Note: the PDK is modified. The flow below ran on IHP SG13G2 with a modified .lib file, in which the cells' delays, pin capacitances and power were randomly rescaled. The results are therefore not those of the original IHP SG13G2. The other PDK files (.lef, .gds, wire RC) are unchanged.

`src/rtl/gonso_pkg.sv`:
```
// gonso_pkg: shared definitions for the multi-channel gonso engine.
// Holds the register map offsets, channel stride, engine state encoding
// and a byte-lane merge helper used by every writable register.
package gonso_pkg;

    // Per-channel register offsets inside one channel window.
    localparam logic [3:0]  REG_IN     = 4'h0;
    localparam logic [3:0]  REG_OUT    = 4'h4;
    localparam logic [3:0]  REG_COLOR  = 4'h8;
    localparam logic [3:0]  REG_STATUS = 4'hC;

    // Global register offsets.
    localparam logic [11:0] REG_CTRL   = 12'h800;
    localparam logic [11:0] REG_MASK   = 12'h804;
    localparam logic [11:0] REG_PEND   = 12'h808;
    localparam logic [11:0] REG_ID     = 12'h80C;

    // Channel windows are CH_STRIDE bytes apart.
    localparam int CH_BITS   = 4;
    localparam int CH_STRIDE = 1 << CH_BITS;

    typedef enum logic [1:0] {
        ST_IDLE = 2'd0,
        ST_LOAD = 2'd1,
        ST_CALC = 2'd2,
        ST_WB   = 2'd3
    } eng_state_e;

    // Replace only the byte lanes enabled in sel.
    function automatic logic [31:0] byte_merge(input logic [31:0] old_v,
                                               input logic [31:0] new_v,
                                               input logic [3:0]  sel);
        logic [31:0] r;
        for (int b = 0; b < 4; b++)
            r[8*b +: 8] = sel[b] ? new_v[8*b +: 8] : old_v[8*b +: 8];
        return r;
    endfunction

endpackage

```
`src/rtl/gonso_rr_arbiter.sv`:
```
// gonso_rr_arbiter: combinational round-robin pick.
// Picks the first requesting channel strictly after last_i, wrapping.
//   req_i  : NCH request bits
//   last_i : index of the last channel served
//   gnt_o  : one-hot grant, idx_o : granted index, vld_o : any request
module gonso_rr_arbiter #(
    parameter int NCH = 4,
    parameter int IW  = 2
) (
    input  logic [NCH-1:0] req_i,
    input  logic [IW-1:0]  last_i,
    output logic [NCH-1:0] gnt_o,
    output logic [IW-1:0]  idx_o,
    output logic           vld_o
);

    logic [IW-1:0] cand;

    // Walk from the farthest candidate to the nearest so the nearest
    // requester after last_i is the one left standing.
    always_comb begin
        gnt_o = '0;
        idx_o = '0;
        vld_o = 1'b0;
        cand  = '0;
        for (int k = NCH; k >= 1; k--) begin
            cand = IW'((int'(last_i) + k) % NCH);
            if (req_i[cand]) begin
                vld_o = 1'b1;
                idx_o = cand;
            end
        end
        if (vld_o)
            gnt_o[idx_o] = 1'b1;
    end

endmodule

```
`src/rtl/gonso_mch_engine.sv`:
```
// gonso_mch_engine: NCH-channel Wishbone register block sharing one
// multi-cycle "+INCR" engine, served round-robin.
//   clk, rst_n        : clock, async active-low reset
//   wbs_*             : Wishbone slave (single-cycle registered ack)
//   irq               : registered |(irq_pend & irq_mask)
//   busy_o            : engine not idle
//   ch_done_o         : one-cycle pulse on result write-back, per channel
module gonso_mch_engine
    import gonso_pkg::*;
#(
    parameter int          NCH   = 4,
    parameter int          DSIZE = 32,
    parameter int          LAT   = 4,
    parameter int          INCR  = 1,
    parameter logic [31:0] BASE  = 32'h3003_0000
) (
    input  logic           clk,
    input  logic           rst_n,
    input  logic           wbs_cyc_i,
    input  logic           wbs_stb_i,
    input  logic           wbs_we_i,
    input  logic [3:0]     wbs_sel_i,
    input  logic [31:0]    wbs_adr_i,
    input  logic [31:0]    wbs_dat_i,
    output logic [31:0]    wbs_dat_o,
    output logic           wbs_ack_o,
    output logic           irq,
    output logic           busy_o,
    output logic [NCH-1:0] ch_done_o
);

    localparam int          IW       = (NCH > 1) ? $clog2(NCH) : 1;
    localparam int          CHW      = 11 - CH_BITS;
    localparam logic [CHW-1:0] NCH_W = CHW'(NCH);
    localparam logic [7:0]  CNT_INIT = 8'(LAT - 1);
    localparam logic [31:0] ID_VAL   = {8'h00, 8'(NCH), 8'(LAT), 8'(DSIZE)};

    logic                        ack_q;
    logic [31:0]                 dat_q, rdata;
    logic                        en_q, irq_q;
    logic [NCH-1:0]              mask_q, ipend_q, ipend_d;
    logic [NCH-1:0]              pend_q, pend_d, done_q, done_d;
    logic [NCH-1:0][DSIZE-1:0]   in_q, out_q;
    logic [NCH-1:0][7:0]         color_q;
    eng_state_e                  state_q, state_d;
    logic [7:0]                  cnt_q, cnt_d;
    logic [IW-1:0]               sel_q, last_q, arb_idx;
    logic [NCH-1:0]              sel_oh_q, arb_gnt;
    logic                        arb_vld;
    logic [DSIZE-1:0]            opnd_q, result;
    logic                        start, load, wb;

    // ---------------- Wishbone decode ----------------
    logic            acc, hit, wr, rd, is_ch, wr_in;
    logic [11:0]     wb_off;
    logic [CHW-1:0]  wb_ch;
    logic [IW-1:0]   chi;

    // Any cyc&stb is acked (unmapped included); only base hits touch state.
    assign acc    = wbs_cyc_i && wbs_stb_i && !ack_q;
    assign hit    = acc && (wbs_adr_i[31:12] == BASE[31:12]);
    assign wr     = hit && wbs_we_i;
    assign rd     = hit && !wbs_we_i;
    assign wb_off = wbs_adr_i[11:0];
    assign wb_ch  = wbs_adr_i[10:CH_BITS];
    assign chi    = wb_ch[IW-1:0];
    assign is_ch  = !wbs_adr_i[11] && (wb_ch < NCH_W);
    assign wr_in  = wr && is_ch && (wbs_adr_i[3:0] == REG_IN) && (|wbs_sel_i);

    always_comb begin
        rdata = '0;
        if (is_ch) begin
            case (wbs_adr_i[3:0])
                REG_IN:     rdata = 32'(in_q[chi]);
                REG_OUT:    rdata = 32'(out_q[chi]);
                REG_COLOR:  rdata = {24'b0, color_q[chi]};
                REG_STATUS: rdata = {29'b0, done_q[chi], busy_o && (sel_q == chi), pend_q[chi]};
                default:    rdata = '0;
            endcase
        end else begin
            case (wb_off)
                REG_CTRL: rdata = {31'b0, en_q};
                REG_MASK: rdata = 32'(mask_q);
                REG_PEND: rdata = 32'(ipend_q);
                REG_ID:   rdata = ID_VAL;
                default:  rdata = '0;
            endcase
        end
    end

    // ---------------- Arbiter ----------------
    gonso_rr_arbiter #(.NCH(NCH), .IW(IW)) u_arb (
        .req_i  (pend_q),
        .last_i (last_q),
        .gnt_o  (arb_gnt),
        .idx_o  (arb_idx),
        .vld_o  (arb_vld)
    );

    // ---------------- Engine FSM ----------------
    always_ff @(posedge clk or negedge rst_n) begin
        if (!rst_n) begin
            state_q <= ST_IDLE;
            cnt_q   <= '0;
        end else begin
            state_q <= state_d;
            cnt_q   <= cnt_d;
        end
    end

    always_comb begin
        state_d = state_q;
        cnt_d   = cnt_q;
        start   = 1'b0;
        load    = 1'b0;
        wb      = 1'b0;
        case (state_q)
            ST_IDLE: if (en_q && arb_vld) begin
                state_d = ST_LOAD;
                start   = 1'b1;
            end
            ST_LOAD: begin
                load    = 1'b1;
                cnt_d   = CNT_INIT;
                state_d = (CNT_INIT == 8'd0) ? ST_WB : ST_CALC;
            end
            ST_CALC: begin
                cnt_d = cnt_q - 8'd1;
                if (cnt_q == 8'd1)
                    state_d = ST_WB;
            end
            ST_WB: begin
                wb      = 1'b1;
                state_d = ST_IDLE;
            end
            default: state_d = ST_IDLE;
        endcase
    end

    assign result = opnd_q + DSIZE'(INCR);

    // Status bit updates. Order matters: a software IN write overrides the
    // engine's pend clear, and a write-back set overrides a W1C.
    always_comb begin
        pend_d  = pend_q;
        done_d  = done_q;
        ipend_d = ipend_q;
        if (load)
            pend_d = pend_d & ~sel_oh_q;
        if (wb)
            done_d = done_d | sel_oh_q;
        if (wr_in) begin
            pend_d[chi] = 1'b1;
            done_d[chi] = 1'b0;
        end
        if (wr && wb_off == REG_PEND)
            ipend_d = ipend_d & ~NCH'(byte_merge(32'b0, wbs_dat_i, wbs_sel_i));
        if (wb)
            ipend_d = ipend_d | sel_oh_q;
    end

    always_ff @(posedge clk or negedge rst_n) begin
        if (!rst_n) begin
            ack_q    <= 1'b0;
            dat_q    <= '0;
            en_q     <= 1'b0;
            mask_q   <= '0;
            ipend_q  <= '0;
            pend_q   <= '0;
            done_q   <= '0;
            in_q     <= '0;
            out_q    <= '0;
            color_q  <= '0;
            sel_q    <= '0;
            sel_oh_q <= '0;
            last_q   <= '0;
            opnd_q   <= '0;
            irq_q    <= 1'b0;
        end else begin
            ack_q <= acc;
            if (acc)
                dat_q <= rd ? rdata : '0;
            if (wr_in)
                in_q[chi] <= DSIZE'(byte_merge(32'(in_q[chi]), wbs_dat_i, wbs_sel_i));
            if (wr && wb_off == REG_CTRL && wbs_sel_i[0])
                en_q <= wbs_dat_i[0];
            if (wr && wb_off == REG_MASK)
                mask_q <= NCH'(byte_merge(32'(mask_q), wbs_dat_i, wbs_sel_i));
            if (start) begin
                sel_q    <= arb_idx;
                sel_oh_q <= arb_gnt;
            end
            // Operand is snapshotted here; later IN writes only queue a new job.
            if (load)
                opnd_q <= in_q[sel_q];
            if (wb) begin
                out_q[sel_q]   <= result;
                color_q[sel_q] <= result[DSIZE-1 -: 8];
                last_q         <= sel_q;
            end
            pend_q  <= pend_d;
            done_q  <= done_d;
            ipend_q <= ipend_d;
            irq_q   <= |(ipend_q & mask_q);
        end
    end

    assign wbs_ack_o = ack_q;
    assign wbs_dat_o = dat_q;
    assign irq       = irq_q;
    assign busy_o    = (state_q != ST_IDLE);
    assign ch_done_o = (state_q == ST_WB) ? sel_oh_q : '0;

endmodule

```
`config.mk`:
```
export PLATFORM = ihp-sg13g2
export DESIGN_NAME = gonso_mch_engine
export DESIGN_NICKNAME = d
export VERILOG_FILES = /design/src/rtl/gonso_pkg.sv /design/src/rtl/gonso_rr_arbiter.sv /design/src/rtl/gonso_mch_engine.sv
export SDC_FILE = /design/constraint.sdc
export NUM_CORES = 1
export LEC_CHECK = 0
export BUFFER_PORTS_ARGS = -buffer_cell sg13g2_buf_2
export CAP_MARGIN = 20
export CORE_UTILIZATION = 40
export DETAILED_ROUTE_END_ITERATION = 10
export LIB_FILES = /design/modified/sg13g2_stdcell_typ_1p20V_25C.lib
export PLACE_DENSITY = 0.65
export SLEW_MARGIN = 20
export SYNTH_ARGS = -nofsm -noshare
export SYNTH_HDL_FRONTEND = slang
export SYNTH_SLANG_ARGS = --single-unit
```
`constraint.sdc`:
```
create_clock -name clk -period 1.6 [get_ports clk]
set_input_delay 0.32 -clock clk [delete_from_list [all_inputs] [get_ports clk]]
set_output_delay 0.32 -clock clk [all_outputs]
set_load 0.05 [all_outputs]
```
`ihp-sg13g2_excerpts/config.mk`:
```
# Some lines of ihp-sg13g2/config.mk
# A value set with ?= is a default, which the design's own settings replace.
export DONT_USE_CELLS += \
sg13g2_lgcp_1 \
sg13g2_sighold \
sg13g2_slgcp_1 \
sg13g2_dfrbp_2
export IO_PLACER_V ?= Metal2
export IO_PLACER_H ?= Metal3
export MIN_ROUTING_LAYER    ?= Metal2
export MAX_ROUTING_LAYER    ?= Metal5
```
`ihp-sg13g2_excerpts/tech.lef`:
```
# Some lines of ihp-sg13g2/lef/sg13g2_tech.lef
LAYER Metal1
  TYPE ROUTING ;
  DIRECTION HORIZONTAL ;
  PITCH 0.42 ;
  WIDTH 0.16 ;
END Metal1
LAYER Metal2
  TYPE ROUTING ;
  DIRECTION VERTICAL ;
  PITCH 0.48 ;
  WIDTH 0.20 ;
END Metal2
LAYER Metal3
  TYPE ROUTING ;
  DIRECTION HORIZONTAL ;
  PITCH 0.42 ;
  WIDTH 0.20 ;
END Metal3
LAYER Metal4
  TYPE ROUTING ;
  DIRECTION VERTICAL ;
  PITCH 0.48 ;
  WIDTH 0.20 ;
END Metal4
LAYER Metal5
  TYPE ROUTING ;
  DIRECTION HORIZONTAL ;
  PITCH 0.42 ;
  WIDTH 0.20 ;
END Metal5
# Some lines of ihp-sg13g2/lef/sg13g2_stdcell.lef
SITE CoreSite
  CLASS CORE ;
  SIZE 0.48 BY 3.78 ;
END CoreSite
```
`ihp-sg13g2_excerpts/setRC.tcl`:
```
# Some lines of ihp-sg13g2/setRC.tcl
# kohm/um and pF/um, for estimates until the routed wires are extracted.
set_layer_rc -layer Metal2 -resistance 2.53519E-03 -capacitance 1.69121E-04
set_layer_rc -layer Metal3 -resistance 1.54329E-03 -capacitance 1.82832E-04
set_layer_rc -layer Metal4 -resistance 6.31424E-04 -capacitance 1.66454E-04
set_layer_rc -layer Metal5 -resistance 6.84051E-04 -capacitance 8.57431E-05
set_wire_rc -signal -resistance 2.07259E-03 -capacitance 1.73072E-04
set_wire_rc -clock -resistance 2.48603E-03 -capacitance 1.44812E-04
```
`ihp-sg13g2_excerpts/modified/cells.lib`:
```
/* modified .lib: these are not the original PDK's values */
/* Excerpt of the modified library that the flow read. It holds, for a selection of cell families,
   the type with the most instances after synthesis. It also covers part of the worst setup path
   after layout. Some of that path's arcs have their delay table, with only the index points near
   the path's slews and loads. Where several tables fit an arc's edges, the slowest sets its delay;
   tables that set no delay on this path are left out. Further tables are examples, with their first
   few index points only. Other cells, attributes and tables are omitted. */
/* /design/modified/sg13g2_stdcell_typ_1p20V_25C.lib (modified) */
library (sg13g2_stdcell_typ_1p20V_25C) {
  delay_model : table_lookup;
  capacitive_load_unit (1,pf);
  leakage_power_unit : "1pW";
  time_unit : "1ns";
  voltage_unit : "1V";
  nom_voltage : 1.2;
  power_lut_template (POWER_7x7ds1) {
    variable_1 : input_transition_time;
    variable_2 : total_output_net_capacitance;
  }
  lu_table_template (TIMING_DELAY_7x7ds1) {
    variable_1 : input_net_transition;
    variable_2 : total_output_net_capacitance;
  }
  power_lut_template (passive_POWER_7x1ds1) {
    variable_1 : input_transition_time;
  }
  cell (sg13g2_a21oi_1) {
    area : 9.072;
    cell_leakage_power : 164.847;
    pin (Y) {
      direction : "output";
      function : "!((A1*A2)+B1)";
      max_capacitance : 0.3;
      timing () {
        related_pin : "A1";
        timing_sense : negative_unate;
        timing_type : combinational;
        cell_rise (TIMING_DELAY_7x7ds1) {
          index_1 ("0.0186, 0.0966, 0.174");
          index_2 ("0.001, 0.0234");
          values ( \
            "0.0591069, 0.225166", \
            "0.0915362, 0.266064", \
            "0.109288, 0.30045" \
          );
        }
      }
      internal_power () {
        related_pin : "B1";
        rise_power (POWER_7x7ds1) {
          index_1 ("0.0186, 0.0966");
          index_2 ("0.001, 0.0234, 0.039");
          values ( \
            "0.00238116, 0.00285625, 0.00281243", \
            "0.00231805, 0.00259201, 0.00264301" \
          );
        }
      }
    }
    pin (A1) {
      direction : "input";
      capacitance : 0.00253169;
      rise_capacitance : 0.00250817;
      fall_capacitance : 0.00255521;
    }
    pin (A2) {
      direction : "input";
      capacitance : 0.00256157;
      rise_capacitance : 0.00260049;
      fall_capacitance : 0.00252265;
    }
    pin (B1) {
      direction : "input";
      capacitance : 0.00241776;
      rise_capacitance : 0.00247699;
      fall_capacitance : 0.00235854;
    }
  }
  cell (sg13g2_and2_1) {
    area : 9.072;
    cell_leakage_power : 141.738;
    pin (X) {
      direction : "output";
      function : "(A*B)";
      max_capacitance : 0.3;
    }
    pin (A) {
      direction : "input";
      capacitance : 0.00264426;
      rise_capacitance : 0.00264614;
      fall_capacitance : 0.00264237;
    }
    pin (B) {
      direction : "input";
      capacitance : 0.00263756;
      rise_capacitance : 0.00269308;
      fall_capacitance : 0.00258205;
    }
  }
  cell (sg13g2_and3_2) {
    area : 12.7008;
    pin (X) {
      direction : "output";
      function : "(A*B*C)";
      max_capacitance : 0.6;
      timing () {
        related_pin : "A";
        timing_sense : positive_unate;
        timing_type : combinational;
        cell_rise (TIMING_DELAY_7x7ds1) {
          index_1 ("0.0186, 0.0966");
          index_2 ("0.001, 0.0468");
          values ( \
            "0.108697, 0.19462", \
            "0.142285, 0.228855" \
          );
        }
      }
    }
    pin (A) {
      direction : "input";
      capacitance : 0.00265664;
      rise_capacitance : 0.00265276;
      fall_capacitance : 0.00266052;
    }
    pin (B) {
      direction : "input";
      capacitance : 0.00262492;
      rise_capacitance : 0.00267366;
      fall_capacitance : 0.00257617;
    }
    pin (C) {
      direction : "input";
      capacitance : 0.00262895;
      rise_capacitance : 0.0026894;
      fall_capacitance : 0.00256851;
    }
  }
  cell (sg13g2_buf_1) {
    area : 7.2576;
    cell_leakage_power : 123.555;
    pin (X) {
      direction : "output";
      function : "A";
      max_capacitance : 0.3;
    }
    pin (A) {
      direction : "input";
      capacitance : 0.00251236;
      rise_capacitance : 0.00254493;
      fall_capacitance : 0.0024798;
    }
  }
  cell (sg13g2_buf_16) {
    area : 45.36;
    pin (X) {
      direction : "output";
      function : "A";
      max_capacitance : 4.8;
      timing () {
        related_pin : "A";
        timing_sense : positive_unate;
        timing_type : combinational;
        cell_rise (TIMING_DELAY_7x7ds1) {
          index_1 ("0.0186, 0.0966");
          index_2 ("0.001, 0.3744");
          values ( \
            "0.0565293, 0.131241", \
            "0.0945461, 0.170464" \
          );
        }
      }
    }
    pin (A) {
      direction : "input";
      capacitance : 0.0189254;
      rise_capacitance : 0.0192427;
      fall_capacitance : 0.018608;
    }
  }
  cell (sg13g2_dfrbpq_1) {
    area : 48.9888;
    cell_leakage_power : 765.774;
    pin (Q) {
      direction : "output";
      function : "IQ";
      max_capacitance : 0.3;
    }
    pin (CLK) {
      direction : "input";
      capacitance : 0.00288047;
      rise_capacitance : 0.00308812;
      fall_capacitance : 0.0026382;
      internal_power () {
        rise_power (passive_POWER_7x1ds1) {
          index_1 ("0.0186, 0.0966");
          values ( \
            "0.0109363, 0.0105539" \
          );
        }
      }
    }
    pin (D) {
      direction : "input";
      capacitance : 0.0014764;
      rise_capacitance : 0.00146591;
      fall_capacitance : 0.00148691;
    }
    pin (RESET_B) {
      direction : "input";
      capacitance : 0.00529013;
      rise_capacitance : 0.00530045;
      fall_capacitance : 0.00528152;
    }
    ff (IQ,IQN) {
      clear : "RESET_B'";
      clocked_on : "CLK";
      next_state : "D";
    }
  }
  cell (sg13g2_dfrbpq_2) {
    area : 50.8032;
    pin (Q) {
      direction : "output";
      function : "IQ";
      max_capacitance : 0.6;
      timing () {
        related_pin : "CLK";
        timing_sense : non_unate;
        timing_type : rising_edge;
        cell_fall (TIMING_DELAY_7x7ds1) {
          index_1 ("0.0186, 0.0966");
          index_2 ("0.001, 0.0468");
          values ( \
            "0.208495, 0.286461", \
            "0.255466, 0.333343" \
          );
        }
      }
    }
    pin (CLK) {
      direction : "input";
      capacitance : 0.00289022;
      rise_capacitance : 0.00309823;
      fall_capacitance : 0.00264754;
    }
    pin (D) {
      direction : "input";
      capacitance : 0.00148021;
      rise_capacitance : 0.00146986;
      fall_capacitance : 0.00149057;
    }
    pin (RESET_B) {
      direction : "input";
      capacitance : 0.00533595;
      rise_capacitance : 0.00534672;
      fall_capacitance : 0.00532697;
    }
    ff (IQ,IQN) {
      clear : "RESET_B'";
      clocked_on : "CLK";
      next_state : "D";
    }
  }
  cell (sg13g2_inv_1) {
    area : 5.4432;
    cell_leakage_power : 84.4243;
    pin (Y) {
      direction : "output";
      function : "!(A)";
      max_capacitance : 0.3;
      timing () {
        related_pin : "A";
        timing_sense : negative_unate;
        timing_type : combinational;
        cell_rise (TIMING_DELAY_7x7ds1) {
          index_1 ("0.0186, 0.0966");
          index_2 ("0.001, 0.0234");
          values ( \
            "0.0252946, 0.104423", \
            "0.0489951, 0.156676" \
          );
        }
      }
    }
    pin (A) {
      direction : "input";
      capacitance : 0.00272408;
      rise_capacitance : 0.00277324;
      fall_capacitance : 0.00267492;
    }
  }
  cell (sg13g2_mux2_1) {
    area : 18.144;
    cell_leakage_power : 278.363;
    pin (X) {
      direction : "output";
      function : "(!S*A0)+(S*A1)";
      max_capacitance : 0.3;
      timing () {
        related_pin : "S";
        timing_sense : negative_unate;
        timing_type : combinational;
        when : "(A0 * !A1)";
        cell_fall (TIMING_DELAY_7x7ds1) {
          index_1 ("0.0186, 0.0966, 0.174");
          index_2 ("0.001, 0.0234");
          values ( \
            "0.167714, 0.247668", \
            "0.20811, 0.287976", \
            "0.233852, 0.313575" \
          );
        }
      }
      internal_power () {
        related_pin : "S";
        rise_power (POWER_7x7ds1) {
          index_1 ("0.0186, 0.0966");
          index_2 ("0.001, 0.0234, 0.039");
          values ( \
            "0.00698911, 0.00728217, 0.00730335", \
            "0.00691878, 0.00719698, 0.00724195" \
          );
        }
      }
    }
    pin (A0) {
      direction : "input";
      capacitance : 0.00269713;
      rise_capacitance : 0.00273832;
      fall_capacitance : 0.00265594;
    }
    pin (A1) {
      direction : "input";
      capacitance : 0.00279807;
      rise_capacitance : 0.00283909;
      fall_capacitance : 0.00275705;
    }
    pin (S) {
      direction : "input";
      capacitance : 0.0048988;
      rise_capacitance : 0.00494369;
      fall_capacitance : 0.00485391;
    }
  }
  cell (sg13g2_nand2_1) {
    area : 7.2576;
    cell_leakage_power : 112.119;
    pin (Y) {
      direction : "output";
      function : "!(A*B)";
      max_capacitance : 0.3;
    }
    pin (A) {
      direction : "input";
      capacitance : 0.0032611;
      rise_capacitance : 0.00330823;
      fall_capacitance : 0.00321397;
    }
    pin (B) {
      direction : "input";
      capacitance : 0.00336528;
      rise_capacitance : 0.00349851;
      fall_capacitance : 0.00323203;
    }
  }
  cell (sg13g2_nand3b_1) {
    area : 12.7008;
    pin (Y) {
      direction : "output";
      function : "!(!A_N*B*C)";
      max_capacitance : 0.3;
      timing () {
        related_pin : "A_N";
        timing_sense : positive_unate;
        timing_type : combinational;
        cell_fall (TIMING_DELAY_7x7ds1) {
          index_1 ("0.0186, 0.0966, 0.174");
          index_2 ("0.001, 0.0234");
          values ( \
            "0.0989925, 0.278274", \
            "0.140022, 0.319328", \
            "0.165272, 0.344674" \
          );
        }
      }
    }
    pin (A_N) {
      direction : "input";
      capacitance : 0.00251149;
      rise_capacitance : 0.00254535;
      fall_capacitance : 0.00247763;
    }
    pin (B) {
      direction : "input";
      capacitance : 0.00335959;
      rise_capacitance : 0.00347903;
      fall_capacitance : 0.00324014;
    }
    pin (C) {
      direction : "input";
      capacitance : 0.00337852;
      rise_capacitance : 0.0035156;
      fall_capacitance : 0.00324144;
    }
  }
  cell (sg13g2_nor2_1) {
    area : 7.2576;
    cell_leakage_power : 88.7281;
    pin (Y) {
      direction : "output";
      function : "!(A+B)";
      max_capacitance : 0.3;
    }
    pin (A) {
      direction : "input";
      capacitance : 0.00334475;
      rise_capacitance : 0.0033134;
      fall_capacitance : 0.0033761;
    }
    pin (B) {
      direction : "input";
      capacitance : 0.00321097;
      rise_capacitance : 0.00329205;
      fall_capacitance : 0.00312987;
    }
  }
  cell (sg13g2_nor4_2) {
    area : 21.7728;
    pin (Y) {
      direction : "output";
      function : "!(A+B+C+D)";
      max_capacitance : 0.6;
      timing () {
        related_pin : "D";
        timing_sense : negative_unate;
        timing_type : combinational;
        cell_rise (TIMING_DELAY_7x7ds1) {
          index_1 ("0.0186, 0.0966");
          index_2 ("0.001, 0.0468, 0.078");
          values ( \
            "0.0516807, 0.282129, 0.435439", \
            "0.0718259, 0.303391, 0.457293" \
          );
        }
      }
    }
    pin (A) {
      direction : "input";
      capacitance : 0.00633477;
      rise_capacitance : 0.00626159;
      fall_capacitance : 0.00640794;
    }
    pin (B) {
      direction : "input";
      capacitance : 0.00628888;
      rise_capacitance : 0.00626979;
      fall_capacitance : 0.00630795;
    }
    pin (C) {
      direction : "input";
      capacitance : 0.00623927;
      rise_capacitance : 0.00627017;
      fall_capacitance : 0.00620837;
    }
    pin (D) {
      direction : "input";
      capacitance : 0.00608737;
      rise_capacitance : 0.00629055;
      fall_capacitance : 0.00588419;
    }
  }
  cell (sg13g2_o21ai_1) {
    area : 9.072;
    cell_leakage_power : 115.242;
    pin (Y) {
      direction : "output";
      function : "!((A1+A2)*B1)";
      max_capacitance : 0.3;
      timing () {
        related_pin : "A1";
        timing_sense : negative_unate;
        timing_type : combinational;
        cell_rise (TIMING_DELAY_7x7ds1) {
          index_1 ("0.0186, 0.0966");
          index_2 ("0.001, 0.0234, 0.039");
          values ( \
            "0.0688467, 0.230336, 0.340914", \
            "0.0982087, 0.263713, 0.374582" \
          );
        }
      }
    }
    pin (A1) {
      direction : "input";
      capacitance : 0.00262981;
      rise_capacitance : 0.00270206;
      fall_capacitance : 0.00255756;
    }
    pin (A2) {
      direction : "input";
      capacitance : 0.00260567;
      rise_capacitance : 0.00275148;
      fall_capacitance : 0.00245985;
    }
    pin (B1) {
      direction : "input";
      capacitance : 0.00250351;
      rise_capacitance : 0.0025737;
      fall_capacitance : 0.00243332;
    }
  }
  cell (sg13g2_or4_1) {
    area : 14.5152;
    cell_leakage_power : 104.252;
    pin (X) {
      direction : "output";
      function : "(A+B+C+D)";
      max_capacitance : 0.3;
      timing () {
        related_pin : "D";
        timing_sense : positive_unate;
        timing_type : combinational;
        cell_fall (TIMING_DELAY_7x7ds1) {
          index_1 ("0.0186, 0.0966, 0.174");
          index_2 ("0.001, 0.0234");
          values ( \
            "0.125238, 0.202421", \
            "0.148253, 0.22575", \
            "0.169588, 0.24744" \
          );
        }
      }
    }
    pin (A) {
      direction : "input";
      capacitance : 0.00219967;
      rise_capacitance : 0.00221087;
      fall_capacitance : 0.00218848;
    }
    pin (B) {
      direction : "input";
      capacitance : 0.00212258;
      rise_capacitance : 0.00215241;
      fall_capacitance : 0.00209275;
    }
    pin (C) {
      direction : "input";
      capacitance : 0.00209473;
      rise_capacitance : 0.00213806;
      fall_capacitance : 0.00205141;
    }
    pin (D) {
      direction : "input";
      capacitance : 0.00202495;
      rise_capacitance : 0.00211358;
      fall_capacitance : 0.00193631;
    }
  }
  cell (sg13g2_xor2_1) {
    area : 14.5152;
    cell_leakage_power : 136.765;
    pin (X) {
      direction : "output";
      function : "(A^B)";
      max_capacitance : 0.3;
      timing () {
        related_pin : "A";
        timing_sense : non_unate;
        timing_type : combinational;
        cell_rise (TIMING_DELAY_7x7ds1) {
          index_1 ("0.0186, 0.0966");
          index_2 ("0.001, 0.0234");
          values ( \
            "0.0487427, 0.158254", \
            "0.0724919, 0.185727" \
          );
        }
      }
    }
    pin (A) {
      direction : "input";
      capacitance : 0.00476857;
      rise_capacitance : 0.00482533;
      fall_capacitance : 0.00471181;
    }
    pin (B) {
      direction : "input";
      capacitance : 0.00426256;
      rise_capacitance : 0.00432992;
      fall_capacitance : 0.00419519;
    }
  }
}
```
(results with the modified .lib)
Use of the excerpt's cells after synthesis
Cells by type: dfrbpq_1 (number 357, total area 17489.0 sq um); mux2_1 (number 199, total area 3610.7 sq um); nor2_1 (number 111, total area 805.6 sq um); a21oi_1 (number 102, total area 925.3 sq um); nand2_1 (number 100, total area 725.8 sq um); buf_1 (number 97, total area 704.0 sq um); o21ai_1 (number 77, total area 698.5 sq um); inv_1 (number 23, total area 125.2 sq um); xor2_1 (number 20, total area 290.3 sq um); and2_1 (number 13, total area 117.9 sq um); or4_1 (number 5, total area 72.6 sq um); nand3b_1 (number 4, total area 50.8 sq um); and3_2 (number 3, total area 38.1 sq um); nor4_2 (number 1, total area 21.8 sq um); types not in the excerpt (19) (number 297, total area 5942.3 sq um); total (number 1409, total area 31617.9 sq um).

Worst setup path after layout, arc by arc
With extracted wires. A load is pins plus wire; the timer also models wire resistance, so a delay can differ from the table's value at that load.

Path type: register to register. Clock arrival at the launching flip-flop: 0.2857 ns.

Arcs: dfrbpq_2 (pins CLK -> Q, edges rise -> fall, wire delay to the input 0.0000 ns, input slew 0.0241 ns, load capacitance 0.0068 pF, arc delay 0.2217 ns); nand3b_1 (pins A_N -> Y, edges fall -> fall, wire delay to the input 0.0001 ns, input slew 0.0312 ns, load capacitance 0.0061 pF, arc delay 0.1464 ns); buf_4 (pins A -> X, edges fall -> fall, wire delay to the input 0.0001 ns, input slew 0.0973 ns, load capacitance 0.0275 pF, arc delay 0.1194 ns); or4_1 (pins D -> X, edges fall -> fall, wire delay to the input 0.0014 ns, input slew 0.0371 ns, load capacitance 0.0121 pF, arc delay 0.1689 ns); nor4_2 (pins D -> Y, edges fall -> rise, wire delay to the input 0.0002 ns, input slew 0.0626 ns, load capacitance 0.0107 pF, arc delay 0.1121 ns); buf_8 (pins A -> X, edges rise -> rise, wire delay to the input 0.0001 ns, input slew 0.1303 ns, load capacitance 0.0323 pF, arc delay 0.1180 ns); and3_2 (pins A -> X, edges rise -> rise, wire delay to the input 0.0007 ns, input slew 0.0340 ns, load capacitance 0.0259 pF, arc delay 0.1618 ns); buf_16 (pins A -> X, edges rise -> rise, wire delay to the input 0.0004 ns, input slew 0.0742 ns, load capacitance 0.1261 pF, arc delay 0.1040 ns); buf_1 (pins A -> X, edges rise -> rise, wire delay to the input 0.0038 ns, input slew 0.0467 ns, load capacitance 0.0166 pF, arc delay 0.1087 ns); mux2_1 (pins S -> X, edges rise -> fall, wire delay to the input 0.0001 ns, input slew 0.0765 ns, load capacitance 0.0034 pF, arc delay 0.2064 ns).

Arrival: 1.7599 ns. Data required time: 1.7395 ns. Setup slack: -0.0204 ns.

(results with the modified .lib)
==> out/metrics.cfg <==
[status]
status = complete, but fails checks
violated_checks = negative setup slack

[global_route]
grt_first_pass_wirelength_um = 96700
globalRoutemetal3Util_pct = 13.3
antenna_found_initial = 0
overflow = 0
global_route.usage.metal2_pct = 20.7
grt_usage_pct = 8.33
busiest_grt_layer = Metal2
grt_pass1_vias = 13100
metal4_track_demand_over_resource_in_global_routing_pct = 0
largest_net_degree_at_the_start_of_global_routing = 9

[yosys]
synth_cell_types = 33
synth_top_area_share_pct = 55.3
synthesis.area_per_instance_um2 = 22.4
synthMostInstantiatedCell = dfrbpq_1
synth.net_count = 1482
synth_common_cells = dfrbpq_1 (357), mux2_1 (199), nor2_1 (111)
post_synthesis_register_bit_count = 357
synth_flop_cell = dfrbpq_1
post_synth_main_area_contributors = dfrbpq_1 (55%), mux4_1 (12%), mux2_1 (11%)
syn-cell-area_mm2 = 0.0316
postSynthCellCount = 1409
warning_count_from_the_yosys_run = 1
synthDominantAreaCellType = dfrbpq_1
synth_sequential_area_ratio_pct = 55.3

[setup_path]
timing.rr.start = wbs_ack_o$_DFF_PN0_
critical_path.endpoint_type = flop
path_class = reg -> reg
start_kind = flop
startpoint = wbs_ack_o$_DFF_PN0_
worstPathArrival_ns = 1.76
critical_path_peak_fanout = 8
worst-endpoint-required_ns = 1.74

[route]
wl_per_cell_um = 35.7
post_drt_via_cell_ratio = 6.85
detailedRoute.firstPassIterationCount = 5
postRouteAntennaNets = 0
wirelength_um = 64400
route.detailed.drc = 0
detailedRoute.firstIterationViolations = 605
detailroute.via_count = 12400

[power_and_ir_drop]
power.net_switching_mw = 3.12
share_comb_of_total_power_pct = 3.1
seq_power_share_pct = 58.8
power_density_mw_per_mm2 = 533
static-leakage-power_nw = 2480
switching_fraction_pct = 15.3
share_clk_of_total_power_pct = 38.2
p_total_mw = 20.3
irDropWorstVdd_v = 0.00739
power.internal_mw = 17.2

[placement]
dp_cells = 1724
dp_hpwl_um = 50000
numPortBuffers = 111
globalplace.congestion = 0.454

[cts]
cts_tree = built
clk_pin_slew_ns = 0.03
htree_num_levels = 3
insertion_delay_ns = 0.29
cts.root.buffer_cell = buf_16
cts_stage_hold_buffer_count = 0
cts_sinks = 357
tritoncts.num_buffers = 54
clock_path_buffers = 3

[finish]
final_util_pct = 48.5
finish.net_count = 1878
layout.cells.non_filler = 1807
insertedDiodeCount = 0
area_growth_syn_to_layout_pct = 20.6
post_route_cells_drive_above_1_share_pct = 18.9

[sta]
finClkSkew_ns = 0.00979
rsz_0062_raised_after_global_routing = true
count_of_final_hold_check_violations = 0
setup_total_negative_slack_ns = -0.0916
drv_slew = 0
fanout_violations = 0
final-setup-viol-count = 14
fin_crit_sh_pct = 101
min_period_ns = 1.62
achievable-frequency_ghz = 0.617
timing_worst_slew_pin_value_ns = 0.322
whs_ns = 0.296
layout_setup_ws_ns = -0.0204
timing.max_slew.rel_slack_pct = 87.1

[die]
die_width_um = 316
die-height_um = 316
die_area_mm2 = 0.100
ios = 112
fp-row-count = 74
fp.coreArea_mm2 = 0.0785
start_util_pct = 40.3
tap_cells = 0

[job]
maxCapViolations = 0

[min_path]
hold_class = in -> reg
min_delay_src = wbs_dat_i[3]

metal layers:
metal	vias up	wire length [µm]
Metal4	2	1060
Metal2	5889	35000
Metal3	192	28300
Metal1	6303	-
Metal5	-	6
state kept, by name, indices dropped and copies added (netlist names), 4 cells and up:
name and flops:
opnd_q 32, ipend_q 4, in_q 128, out_q 128, done_q 4, wbs_dat_o 32, cnt_q 8, sel_oh_q 4
mask_q 4, pend_q 4
power by group through the flow:
stage	Sequential (mW)	Combinational, mW	Clock, mW
global route	11.9	0.662	8.10
CTS	11.9	0.625	7.78
detailed placement	12.0	0.623	0
finish	11.9	0.622	7.76
global placement	12.0	0.619	0
floorplan	12.1	0.255	0
worst paths after layout:
kind | endpoint | slack, ns | depth (start not counted)
min in group asynchronous | out_q[116]$_DFFE_PN0P_ | 0.35 | 1
hold reg to reg | wbs_dat_o[27]$_DFFE_PN0P_ | 0.35 | 2
setup reg to reg | in_q[96]$_DFFE_PN0P_ | -0.02 | 9
hold / removal | mask_q[3]$_DFFE_PN0P_ | 0.30 | 2
max in group asynchronous | out_q[91]$_DFFE_PN0P_ | 0.66 | 4
setup / recovery | in_q[96]$_DFFE_PN0P_ | -0.02 | 9
critical path: stages (launching register included):
cell and delay [ns]:
dfrbpq_2 0.22, nand3b_1 0.15, buf_4 0.12, or4_1 0.17, nor4_2 0.11, buf_8 0.12
and3_2 0.16, buf_16 0.10, buf_1 0.11, mux2_1 0.21
cells in the final DEF, fill, tap and decap left out, types with 2 or more instances in the layout:
cell type / Yosys / layout
buf_8: 3 / 42
o21ai_1: 77 / 77
nand3_1: 28 / 28
dfrbpq_2: 0 / 7
xnor2_1: 13 / 13
a21oi_1: 102 / 94
nor3_2: 2 / 2
buf_1: 97 / 218
nand2_1: 100 / 99
and4_2: 0 / 2
inv_1: 23 / 23
buf_16: 0 / 64
a21o_1: 13 / 13
nand4_1: 12 / 12
a221oi_1: 2 / 2
nand2b_1: 9 / 9
nor4_1: 14 / 10
nor2b_1: 6 / 6
and3_2: 3 / 3
a22oi_1: 43 / 43
buf_4: 11 / 33
and4_1: 4 / 2
mux2_1: 199 / 199
xor2_1: 20 / 20
buf_2: 22 / 174
nor3_1: 10 / 10
nor4_2: 1 / 5
nor2_1: 111 / 110
nand3b_1: 4 / 4
a21oi_2: 0 / 8
mux4_1: 98 / 98
dfrbpq_1: 357 / 350
and3_1: 2 / 2
or2_1: 4 / 4
and2_1: 13 / 13
or4_1: 5 / 5
kinds of logic (layout without fill, tap and decap cells):
family,Yosys count,count (layout),synth area share [%]
and+or+nand+nor,329,329,8.73
xor gates and xnor gates,33,33,1.51
buffers and inverters,156,554,3.98
AOI/OAI and AO/OA,237,237,7.23
DFF,357,357,55.3
muxes,297,297,23.2
per-stage QoR:
stage	cell area, µm²	worst slack [ns]
floorplan	31700	-0.0407
global placement	35000	-0.310
detailed placement	35000	-0.302
CTS	37800	-0.109
global route	38100	-0.162
finish	38100	-0.0204
layout make-up:
| cell class | instances | area (µm²) |
|---|---|---|
| multi-input combinational | 896 | 13000 |
| clock buffer | 58 | 2610 |
| sequential | 357 | 17500 |
| timing repair buffer | 473 | 4920 |
| fill | 4234 | 40400 |
| inverter | 23 | 125 |
timing repair:
| item | 4_1_cts | 5_1_grt |
|---|---|---|
| resized for setup | 18 | 36 |
| endpoints found under the setup margin | 161 | 217 |
| gates cloned | 0 | 0 |
| setup buffers | 5 | 22 |
| pin swaps | 2 | 29 |
(Power assumes the default switching activity.)
